--- src/rtl/ex_mem_stage.sv ---
// EX/MEM pipeline register with a 2-entry skid buffer, valid/ready flow control and synchronous flush.
// Optional stall counter output enabled by defining EX_MEM_PERF_EN.
module ex_mem_stage #(
  parameter int WB_W   = 2,
  parameter int M_W    = 2,
  parameter int DATA_W = 32,
  parameter int RD_W   = 5
) (
  input  logic              clk_i,
  input  logic              rst_n_i,
  input  logic              flush_i,
  input  logic              in_valid_i,
  output logic              in_ready_o,
  input  logic [WB_W-1:0]   WB_i,
  input  logic [M_W-1:0]    M_i,
  input  logic [DATA_W-1:0] DMaddr_i,
  input  logic [DATA_W-1:0] DMdata_i,
  input  logic [RD_W-1:0]   RDaddr_i,
  output logic              out_valid_o,
  input  logic              out_ready_i,
`ifdef EX_MEM_PERF_EN
  output logic [15:0]       stall_cnt_o,
`endif
  output logic [WB_W-1:0]   WB_o,
  output logic [M_W-1:0]    M_o,
  output logic [DATA_W-1:0] DMaddr_o,
  output logic [DATA_W-1:0] DMdata_o,
  output logic [RD_W-1:0]   RDaddr_o
);

  typedef struct packed {
    logic [WB_W-1:0]   wb;
    logic [M_W-1:0]    m;
    logic [DATA_W-1:0] addr;
    logic [DATA_W-1:0] data;
    logic [RD_W-1:0]   rd;
  } pay_t;

  typedef enum logic [1:0] {EMPTY, ONE, FULL} state_t;

  state_t state, nxt;
  pay_t   main_q, skid_q, in_p;
  logic   main_valid, skid_valid, accept, drain;
  logic   ld_main_in, ld_main_skid, ld_skid;

  assign in_p       = '{wb: WB_i, m: M_i, addr: DMaddr_i, data: DMdata_i, rd: RDaddr_i};
  assign main_valid = (state != EMPTY);
  assign skid_valid = (state == FULL);
  assign in_ready_o = !skid_valid;
  assign accept     = in_valid_i & in_ready_o;
  assign drain      = main_valid & out_ready_i;

  always_ff @(posedge clk_i or negedge rst_n_i) begin
    if (!rst_n_i) state <= EMPTY;
    else          state <= nxt;
  end

  always_comb begin
    nxt          = state;
    ld_main_in   = 1'b0;
    ld_main_skid = 1'b0;
    ld_skid      = 1'b0;
    case (state)
      EMPTY: if (accept) begin
        ld_main_in = 1'b1;
        nxt        = ONE;
      end
      ONE: begin
        if (accept && drain) ld_main_in = 1'b1;
        else if (accept) begin
          ld_skid = 1'b1;
          nxt     = FULL;
        end else if (drain) nxt = EMPTY;
      end
      FULL: if (drain) begin
        ld_main_skid = 1'b1;
        nxt          = ONE;
      end
      default: nxt = EMPTY;
    endcase
    // Flush drops everything, including an entry offered this cycle.
    if (flush_i) begin
      nxt          = EMPTY;
      ld_main_in   = 1'b0;
      ld_main_skid = 1'b0;
      ld_skid      = 1'b0;
    end
  end

  always_ff @(posedge clk_i or negedge rst_n_i) begin
    if (!rst_n_i) begin
      main_q <= '0;
      skid_q <= '0;
    end else begin
      if (ld_main_in)        main_q <= in_p;
      else if (ld_main_skid) main_q <= skid_q;
      if (ld_skid)           skid_q <= in_p;
    end
  end

  assign out_valid_o = main_valid;
  // Control bundles gated so bubbles never write memory or the register file.
  assign WB_o     = main_valid ? main_q.wb : '0;
  assign M_o      = main_valid ? main_q.m  : '0;
  assign DMaddr_o = main_q.addr;
  assign DMdata_o = main_q.data;
  assign RDaddr_o = main_q.rd;

`ifdef EX_MEM_PERF_EN
  always_ff @(posedge clk_i or negedge rst_n_i) begin
    if (!rst_n_i)                                                 stall_cnt_o <= '0;
    else if (flush_i)                                             stall_cnt_o <= '0;
    else if (main_valid && !out_ready_i && stall_cnt_o != 16'hFFFF) stall_cnt_o <= stall_cnt_o + 16'd1;
  end
`endif

endmodule

--- config.mk ---
export PLATFORM = ihp-sg13g2
export DESIGN_NAME = ex_mem_stage
export DESIGN_NICKNAME = d
export VERILOG_FILES = /design/src/rtl/ex_mem_stage.sv
export SDC_FILE = /design/constraint.sdc
export NUM_CORES = 1
export LEC_CHECK = 0
export BUFFER_PORTS_ARGS = -buffer_cell sg13g2_buf_2
export CAP_MARGIN = 10
export CORE_MARGIN = 20
export CORE_UTILIZATION = 40
export DETAILED_ROUTE_END_ITERATION = 16
export GPL_TIMING_DRIVEN = 0
export PLACE_DENSITY_LB_ADDON = 0.08
export SLEW_MARGIN = 20
export SYNTH_ARGS = -nofsm -noshare
export SYNTH_HDL_FRONTEND = slang
export SYNTH_SLANG_ARGS = --single-unit
export TNS_END_PERCENT = 10
--- constraint.sdc ---
create_clock -name clk_i -period 0.93 [get_ports clk_i]
set_input_delay 0.093 -clock clk_i [delete_from_list [all_inputs] [get_ports clk_i]]
set_output_delay 0.093 -clock clk_i [all_outputs]
set_load 0.01 [all_outputs]
==> results of run 1 <==
## worst paths after layout
kind                                            end  slack [ns]  depth (start not counted)
min                            state[1]$_DFFE_PN0P_        0.05                          4
min reg2reg                DMaddr_o[11]$_DFFE_PN0P_        0.31                          1
max in group asynchronous  DMaddr_o[22]$_DFFE_PN0P_        0.15                          5
min in group asynchronous     skid_q[6]$_DFFE_PN0P_        0.08                          2
max reg2reg                 DMaddr_o[3]$_DFFE_PN0P_       -0.25                          8
max                         DMaddr_o[3]$_DFFE_PN0P_       -0.25                          8
## kinds of logic (layout without fill, tap and decap cells)
logic type	Yosys count	after routing	share of synthesized area [%]
flip-flops	148	148	57.06
multiplexers	220	220	31.47
AO/OA/AOI/OAI	4	4	0.3284
buffers and inverters	96	452	9.967
AND/OR/NAND/NOR	15	15	1.171
## layer usage
layer / vias to the layer above / track usage [%] / part of all wire, %
Metal5: - / 0 / 0
Metal4: 0 / 0.1200 / 0.67
Metal3: 10 / 12.01 / 45
Metal2: 2138 / 18.32 / 54
Metal1: 2468 / - / -
## state kept, by name, indices dropped and copies added, names as in the netlist
signal,count
RDaddr_o,5
DMaddr_o,32
main_q,4
DMdata_o,32
state,2
skid_q,73
## worst reg2reg max path, delay by kind of cell, from the launching register on
kind,cells,stage delay [ns]
DFF,1,0.19
and+or+nand+nor,2,0.24
buffers and inverters,4,0.33
muxes,2,0.28
## per-stage QoR
stage	total power, mW	setup WS (ns)	util (%)
6_report	24.13	-0.2463	59.54
5_1_grt	25.11	-0.3106	59.54
4_1_cts	24.31	-0.2731	59.04
3_5_place_dp	16.51	-1.113	46.84
3_3_place_gp	16.35	-1.284	45.69
2_1_floorplan	14.73	-0.06930	-
## Yosys cell counts (all sizes together)
master,n
mux2,220
dfrbpq,148
buf,94
nor2b,8
nand2b,3
nor3,3
a21oi,2
inv,2
o21ai,2
nor2,1
## cells in the final DEF (no fill, tap or decap)
cell / instances
dfrbpq_2: 1
buf_1: 107
mux2_1: 216
nor2_2: 1
dlygate4sd3_1: 75
buf_16: 50
nor2b_2: 3
nor3_2: 2
dfrbpq_1: 147
a21oi_1: 1
mux2_2: 4
nand2b_2: 1
buf_2: 157
a21oi_2: 1
buf_8: 49
nor2b_1: 5
inv_1: 14
o21ai_1: 2
nor3_1: 1
nand2b_1: 2
## cell type report
cell class | instances | area [µm²] | share of cell area (%)
clock buffers | 49 | 1504 | 8.180
multi-input cells | 239 | 4209 | 22.89
repair buffers | 296 | 3995 | 21.73
plain buffers | 93 | 1350 | 7.342
flip-flops and latches | 148 | 7252 | 39.44
inverters | 2 | 10.89 | 0.05921
clock inverters | 12 | 65.32 | 0.3552
## report_power, final
part	total (mW)	switching (mW)	internal [mW]
registers	12.1	0.658	11.5
clock network	7.34	2.20	5.13
logic	4.66	1.60	3.06
## repair_timing
item,4_1_cts,5_1_grt
setup endpoints to repair,150,152
cloned,0,0
endpoints found under the hold margin,122,0
gates resized for setup,98,9
pin swaps,4,4
setup buffers,12,8
hold buffers,75,0
==> impl_metrics.csv, run 1 <==
group,metric,value,unit
sta,hold_ws,0.05394,ns
sta,setup_slack,-0.2463,ns
yosys,yosys-top-cells-area,"dfrbpq_1 (57%), mux2_1 (31%), buf_1 (3.9%)",
routing,metal2_length,14100,µm
yosys,synth_seq_area_share,57.06,%
grt,grt_pass1_wl,39930,µm
sta,setup_viol_count_final,152,
yosys,synth_top_area_share,57.06,%
layout,finalInstanceArea,18390,µm²
die,die_h,218.2,µm
die,fp.dieW,218.2,µm
layout,fin_cells,839,
cts,clk_latency,0.37,ns
sta,hold_violations,0,
setup_path,path_cells,"nand2b_2 -> nor3_2 -> buf_8 -> buf_16 -> buf_8 -> buf_16 -> mux2_1 -> mux2_1",
placement,dp_hpwl,19110,µm
setup_path,cp_top_family,"buffers and inverters",
run_status,outcome,"finished with violations",
layout,areaGrowthSynthToFinish,44.71,%
sta,maxSlewHeadroom,89.57,%
placement,placed_area,14460,µm²
cts,root_buffer,"buf_8",
setup_path,crit_arrival,1.42,ns
routing,drtIter0Drc,91,
routing,wl_metal4,173,µm
sta,slew_violations,0,
sta,min_period,1.176,ns
placement,gp_congestion,0.5389,
routing,viasPerCell,5.502,
min_path,hp-class,"input port to flop",
layout,n_antenna_cell,0,
placement,dp.cells,684,
setup_path,startpoint_type,"flop",
sta,skew,0.003206,ns
min_path,min_from,"in_valid_i",
routing,first_pass_iters,4,
grt,grt.total_usage,7.437,%
die,rows,46,
die,taps,0,
yosys,avgSynthCellArea,26.31,µm²
grt,grt_overflow,0,
routing,drtAntennaViolNets,0,
routing,vias,4616,
cts,cts_buffers,49,
cts,cts.htree.levels,5,
sta,rsz0062_at_grt,"yes",
setup_path,crit_slowest_cell,"dfrbpq_2",
setup_path,crit_path_start,"state[1]$_DFFE_PN0P_",
layout,drive_above_1_share,32.06,%
routing,dr_wl_metal3,11730,µm
setup_path,end_kind,"flop",
die,die_area,47620,µm²
sta,fin_crit_sh,126.5,%
pwr,ir_worst_vdd,27650,µV
setup_path,cp_slowest_stage_delay,0.19,ns
sta,fin_tns_setup,-32.92,ns
setup_path,worstPathRequired,1.18,ns
routing,routed_wl,26010,µm
cts,tritoncts,"done",
yosys,ys_seq_elements,148,
cts,clk_pin_slew,0.03,ns
routing,post_drt_wl_per_cell,31.00,µm
pwr,p_leak,987.5,nW
die,io_pins,153,
layout,num-nets-final,907,
layout,fillers,1500,
grt,grt_max_degree,17,
pwr,p_per_area,1312,nW/µm²
flow_run,maxCapViolCount,0,
setup_path,cp_max_fo,8,
grt,first_global_vias,5444,
sta,fanout_violations,1,
yosys,yosys.area.top_type,"dfrbpq_1",
die,start_util,41.15,%
setup_path,path_buf_inv,4,
yosys,synth_area,12710,µm²
die,core-area,30880,µm²
run_status,violations,"fanout limit, setup timing",
sta,worst_pin_slew,0.2614,ns
placement,port_buffers,152,
cts,cts_buffer_depth,3,
yosys,syn_nets,561,
setup_path,r2r_start,"state[1]$_DFFE_PN0P_",
yosys,synth_cell_types,17,
setup_path,worstSetupPathType,"flop to flop",
sta,timing.fmax,850.1,MHz
cts,cts_sinks,148,
yosys,ys_warn_count,1,
routing,drc,0,
yosys,syn_inst,483,
grt,antenna_found_initial,0,
Note: power is estimated with default switching activity, not from simulation.
==> inputs of run 2 (changes only) <==
Settings changed: CORE_MARGIN 20 to 17, REMOVE_ABC_BUFFERS set to 1.
==> run 2 against run 1 <==
The run still ends with fanout limit, setup timing unresolved. Critical path type unchanged. Via count fell by 4.2%. Core utilization shrank 3.0 points. Clock skew about the same. Critical endpoint is now DMaddr_o[18]$_DFFE_PN0P_. First-iteration DRC count is 75% higher. Critical path depth is the same. Flip-flop and latch count stayed put. Global-route usage barely moved. Cell count shrank 8.9%. Clock power grew 0.5%.
==> impl_metrics.csv, run 2 (same netlist as run 1, synthesis figures left out) <==
group,metric,value,unit
run_status,outcome,"finished with violations",
run_status,violations,"fanout limit, setup timing",
routing,drtIter0Drc,159,
pwr,switchingPower,4.350,mW
setup_path,cp_top_family,"buffers and inverters",
routing,viasPerCell,5.785,
layout,fin_cells,764,
sta,setup_slack,-0.2538,ns
routing,vias,4420,
grt,grt_max_degree,17,
layout,regMostFlops,"skid_q",
routing,routed_wl,24790,µm
cts,cts.htree.levels,5,
grt,grt_pass1_wl,37810,µm
setup_path,worstSetupPathType,"flop to flop",
pwr,swShare,18.41,%
setup_path,r2r_end,"DMaddr_o[18]$_DFFE_PN0P_",
setup_path,r2r_setup_slack,-0.25,ns
setup_path,path_cells,"nand2b_2 -> nor3_2 -> buf_2 -> buf_8 -> buf_16 -> buf_16 -> mux2_1 -> mux2_1",
pwr,clockPowerShare,31.2,%
pwr,p_per_area,1354,nW/µm²
pwr,p_comb_share,17.2,%
sta,rsz0062_at_grt,"yes",
die,io_pins,153,
pwr,ir_worst_vdd,14150,µV
cts,tritoncts,"done",
placement,port_buffers,152,
sta,maxSlewHeadroom,90.30,%
layout,mostFrequentLayoutCell,"mux2_1",
setup_path,crit_slowest_cell,"dfrbpq_2",
layout,largest_reg_flops,73,
sta,fin_tns_setup,-28.85,ns
grt,antenna_found_initial,0,
setup_path,startpoint_type,"flop",
setup_path,crit_arrival,1.43,ns
placement,gp_congestion,0.5306,
cts,cts_buffers,49,
layout,num-nets-final,832,
min_path,hp-class,"input port to flop",
pwr,p_leak,1031,nW
routing,first_pass_iters,4,
layout,regArea,7254,µm²
cts,clk_latency,0.37,ns
pwr,p_int,19.28,mW
sta,setup_viol_count_final,150,
layout,drive_above_1_share,34.55,%
layout,final_cell_mix,"mux2_1 (216), buf_2 (158), dfrbpq_1 (146)",
die,taps,0,
sta,hold_violations,0,
sta,fin_crit_sh,127.3,%
cts,cts_buffer_depth,3,
sta,slew_violations,0,
die,fp.dieW,212.2,µm
cts,clk_pin_slew,0.02,ns
flow_run,maxCapViolCount,0,
setup_path,cp_max_fo,8,
layout,fillers,1526,
layout,n_antenna_cell,0,
pwr,seq_power_share,51.6,%
setup_path,r2r_cells,8,
cts,cts_sinks,148,
routing,drtAntennaViolNets,0,
die,die_h,212.2,µm
sta,min_period,1.184,ns
sta,skew,0.003188,ns
routing,post_drt_wl_per_cell,32.45,µm
die,start_util,41.15,%
sta,timing.fmax,844.7,MHz
sta,fanout_violations,1,
grt,first_global_vias,5179,
die,die_area,45040,µm²
layout,areaGrowthSynthToFinish,37.37,%
setup_path,end_kind,"flop",
grt,grt.total_usage,7.446,%
die,rows,46,
setup_path,path_buf_inv,4,
sta,worst_pin_slew,0.2433,ns
setup_path,r2r_start,"state[1]$_DFFE_PN0P_",
setup_path,crit_path_start,"state[1]$_DFFE_PN0P_",
setup_path,cp-endpoint,"DMaddr_o[18]$_DFFE_PN0P_",
setup_path,cp_slowest_stage_delay,0.20,ns
routing,drc,0,
layout,multi_input_comb_area,4206,µm²
die,core-area,30880,µm²
placement,dp_hpwl,17590,µm
grt,grt_overflow,0,
setup_path,worstPathRequired,1.18,ns
placement,dp.cells,605,
cts,root_buffer,"buf_8",
setup_path,path_depth,8,
## run 2: cell types whose count changed in the layout (fill, tap and decap cells not counted), sizes merged
cell / before / now
buf: 363 / 288
## run 2: area by class of cell
type / count / area share [%]
clock buffer: 49 / 8.617
multi-input combinational: 239 / 24.10
sequential: 148 / 41.56
clock inverter: 12 / 0.3742
inverter: 2 / 0.07277
timing repair buffer: 314 / 25.28
## run 2: power groups by stage
| stage | registers [mW] | logic [mW] | clock network (mW) |
|---|---|---|---|
| after floorplan | 12.3 | 1.99 | 0 |
| after global placement | 12.2 | 3.78 | 0 |
| after detailed placement | 12.2 | 3.59 | 0 |
| after CTS | 12.2 | 4.08 | 7.47 |
| after global routing | 12.4 | 4.38 | 7.77 |
| final | 12.2 | 4.06 | 7.38 |
## run 2: worst reg2reg max path: stages, from the launching register on
cell and delay [ns]:
dfrbpq_2 0.20, nand2b_2 0.12, nor3_2 0.10, buf_2 0.12, buf_8 0.09, buf_16 0.08
buf_16 0.07, mux2_1 0.16, mux2_1 0.11
## run 2: layer usage
| metal | track usage (%) | wire, µm | part of all wire (%) |
|---|---|---|---|
| Metal2 | 17.81 | 13030 | 53 |
| Metal3 | 12.51 | 11610 | 47 |
| Metal4 | 0 | 145 | 0.58 |
| Metal5 | 0 | 4 | 0.016 |
## run 2: how the worst min path moves through the flow
stage                 from                    to  cells after the start
2_1_floorplan      flush_i  state[0]$_DFFE_PN0P_                      1
3_3_place_gp   out_ready_i  state[1]$_DFFE_PN0P_                      2
3_5_place_dp   out_ready_i  state[1]$_DFFE_PN0P_                      2
4_1_cts         in_valid_i  state[1]$_DFFE_PN0P_                      4
5_1_grt         in_valid_i  state[1]$_DFFE_PN0P_                      4
6_report        in_valid_i  state[1]$_DFFE_PN0P_                      4
## run 2: metrics by stage
step	hold slack [ns]	area [µm²]	utilization [%]	worst slack, ns	power, mW
after global placement	0.2421	12830	41.55	-5.753	15.99
final	0.05392	17450	56.52	-0.2538	23.63
after global routing	0.03442	17450	56.52	-0.3424	24.52
after detailed placement	0.2532	13290	43.05	-0.9014	15.81
after floorplan	0.1458	11450	-	-3.392	14.27
after CTS	0.01530	17310	56.05	-0.2378	23.76
## run 2: repair_timing
item	CTS	global route
endpoints found under the hold margin	128	0
setup buffers	17	7
pin swaps	4	2
resized for setup	137	10
setup endpoints to repair	152	152
hold buffers	75	0
gates cloned	0	0
==> inputs of run 3 (changes only) <==
Settings changed: PLACE_DENSITY_LB_ADDON 0.08 to not set.
==> run 3 against run 2 <==
The flow still finishes with violations (fanout limit, setup timing). Combinational power is 2% higher. Power grew 0.56%. Die area unchanged. Critical path type unchanged. Largest power group unchanged. Highest routed layer unchanged.
==> impl_metrics.csv, run 3 (same netlist as run 1, synthesis figures left out) <==
group,metric,value,unit
pwr,swShare,18.68,%
min_path,min_from,"DMaddr_i[7]",
sta,timing.fmax,850.3,MHz
setup_path,cp_max_fo,6,
setup_path,crit_arrival,1.42,ns
die,die_h,212.2,µm
placement,dp_hpwl,17560,µm
pwr,switchingPower,4.438,mW
sta,maxSlewHeadroom,89.71,%
cts,clk_latency,0.37,ns
layout,areaGrowthSynthToFinish,39.33,%
flow_run,maxCapViolCount,0,
pwr,p_comb_share,17.5,%
run_status,violations,"fanout limit, setup timing",
die,io_pins,153,
layout,mostFrequentLayoutCell,"mux2_1",
grt,grt_max_degree,17,
layout,largest_reg_flops,73,
cts,cts_buffers,49,
grt,grt.total_usage,7.553,%
die,fp.dieW,212.2,µm
sta,min_period,1.176,ns
setup_path,path_cells,"nand2b_2 -> nor3_2 -> buf_8 -> buf_16 -> buf_16 -> buf_16 -> mux2_1 -> mux2_1",
sta,rsz0062_at_grt,"yes",
die,start_util,41.15,%
routing,routed_wl,25340,µm
sta,skew,0.007220,ns
sta,slew_violations,0,
setup_path,worstSetupPathType,"flop to flop",
die,rows,46,
placement,dp.cells,606,
grt,antenna_found_initial,0,
grt,first_global_vias,5183,
routing,wl_metal4,145,µm
die,taps,0,
sta,fanout_violations,1,
sta,setup_viol_count_final,145,
cts,clk_pin_slew,0.03,ns
setup_path,r2r_setup_slack,-0.25,ns
layout,regMostFlops,"skid_q",
sta,fin_crit_sh,126.5,%
routing,first_pass_iters,4,
grt,grt_pass1_wl,38550,µm
setup_path,r2r_end,"DMaddr_o[31]$_DFFE_PN0P_",
cts,cts.htree.levels,5,
routing,drtIter0Drc,108,
placement,placed_area,13300,µm²
min_path,hold_end,"DMaddr_o[7]$_DFFE_PN0P_",
routing,drtAntennaViolNets,0,
layout,fin_cells,772,
setup_path,worstPathRequired,1.17,ns
routing,viasPerCell,5.799,
layout,fin_util,57.33,%
routing,dr_wl_metal3,10800,µm
routing,metal2_length,14340,µm
cts,cts_sinks,148,
die,core-area,30880,µm²
routing,vias,4477,
pwr,ir_worst_vdd,14480,µV
pwr,p_leak,1030,nW
pwr,clockPowerShare,31.2,%
layout,final_cell_mix,"mux2_1 (216), buf_2 (161), dfrbpq_1 (146)",
setup_path,r2r_start,"state[1]$_DFFE_PN0P_",
setup_path,crit_path_start,"state[1]$_DFFE_PN0P_",
placement,pre_cts_ws,-0.9098,ns
placement,port_buffers,152,
layout,finalInstanceArea,17700,µm²
cts,root_buffer,"buf_8",
min_path,hp-class,"input port to flop",
routing,post_drt_wl_per_cell,32.83,µm
sta,setup_slack,-0.2461,ns
setup_path,crit_slowest_cell,"dfrbpq_2",
setup_path,end_kind,"flop",
min_path,hold_depth,3,
setup_path,path_buf_inv,4,
run_status,outcome,"finished with violations",
pwr,seq_power_share,51.3,%
pwr,p_per_area,1342,nW/µm²
placement,gp_congestion,0.5310,
layout,num-nets-final,840,
sta,worst_pin_slew,0.2580,ns
setup_path,cp_slowest_stage_delay,0.19,ns
sta,hold_violations,0,
cts,cts_buffer_depth,3,
setup_path,r2r_cells,8,
routing,drc,0,
setup_path,cp_top_family,"buffers and inverters",
setup_path,startpoint_type,"flop",
cts,tritoncts,"done",
setup_path,path_common_cell,"buf_16",
layout,drive_above_1_share,34.97,%
pwr,p_int,19.32,mW
grt,grt_overflow,0,
layout,n_antenna_cell,0,
die,die_area,45040,µm²
[run 3: area by class of cell]
cell class              count  area [µm²]
fillers                  1464       13180
repair buffers            322        4661
clock buffers              49        1504
flip-flops and latches    148        7254
clock inverters            12       65.32
multi-input cells         239        4206
inverters                   2       12.70
[run 3: worst max path at each step]
stage                                          end  slack (ns)  cells past startpoint
final                     DMaddr_o[31]$_DFFE_PN0P_       -0.25                      8
after global routing      DMaddr_o[15]$_DFFE_PN0P_       -0.33                      7
after CTS                  DMaddr_o[7]$_DFFE_PN0P_       -0.23                      8
after detailed placement   DMaddr_o[7]$_DFFE_PN0P_       -0.91                      7
after global placement      skid_q[63]$_DFFE_PN0P_       -5.30                      3
after floorplan              skid_q[0]$_DFFE_PN0P_       -3.39                      3
[run 3: stage by stage]
| step | power, mW | setup TNS, ns | hold slack, ns |
|---|---|---|---|
| floorplan | 14.27 | -374.28 | 0.1458 |
| global placement | 15.91 | -748.62 | 0.2420 |
| detailed placement | 15.83 | -98.80 | 0.2499 |
| CTS | 23.80 | -19.12 | 0.006062 |
| global route | 24.62 | -30.96 | 0.02034 |
| finish | 23.76 | -20.42 | 0.03276 |
[run 3: repair_timing]
item	CTS	global route
setup buffers	16	14
pin swaps	5	2
endpoints found under the hold margin	109	0
endpoints found under the setup margin	152	152
hold buffers	75	0
resized for setup	147	11
[run 3: layer usage]
metal,share of wire (%),vias up,global-route usage (%)
Metal5,0.22,-,0
Metal4,0.57,2,0
Metal3,43,34,12.06
Metal2,57,2112,18.88
Metal1,-,2329,-
[run 3: worst reg2reg max path, delay by kind of cell (launching register included)]
kind | cells | stage delay [ns]
and+or+nand+nor | 2 | 0.23
buffers and inverters | 4 | 0.33
DFF | 1 | 0.19
muxes | 2 | 0.31
[run 3: power by group through the flow]
stage          logic [mW]  registers (mW)  clock network, mW
2_1_floorplan        1.99            12.3                  0
3_3_place_gp         3.73            12.2                  0
3_5_place_dp         3.60            12.2                  0
4_1_cts              4.14            12.2               7.46
5_1_grt              4.46            12.4               7.80
6_report             4.15            12.2               7.41
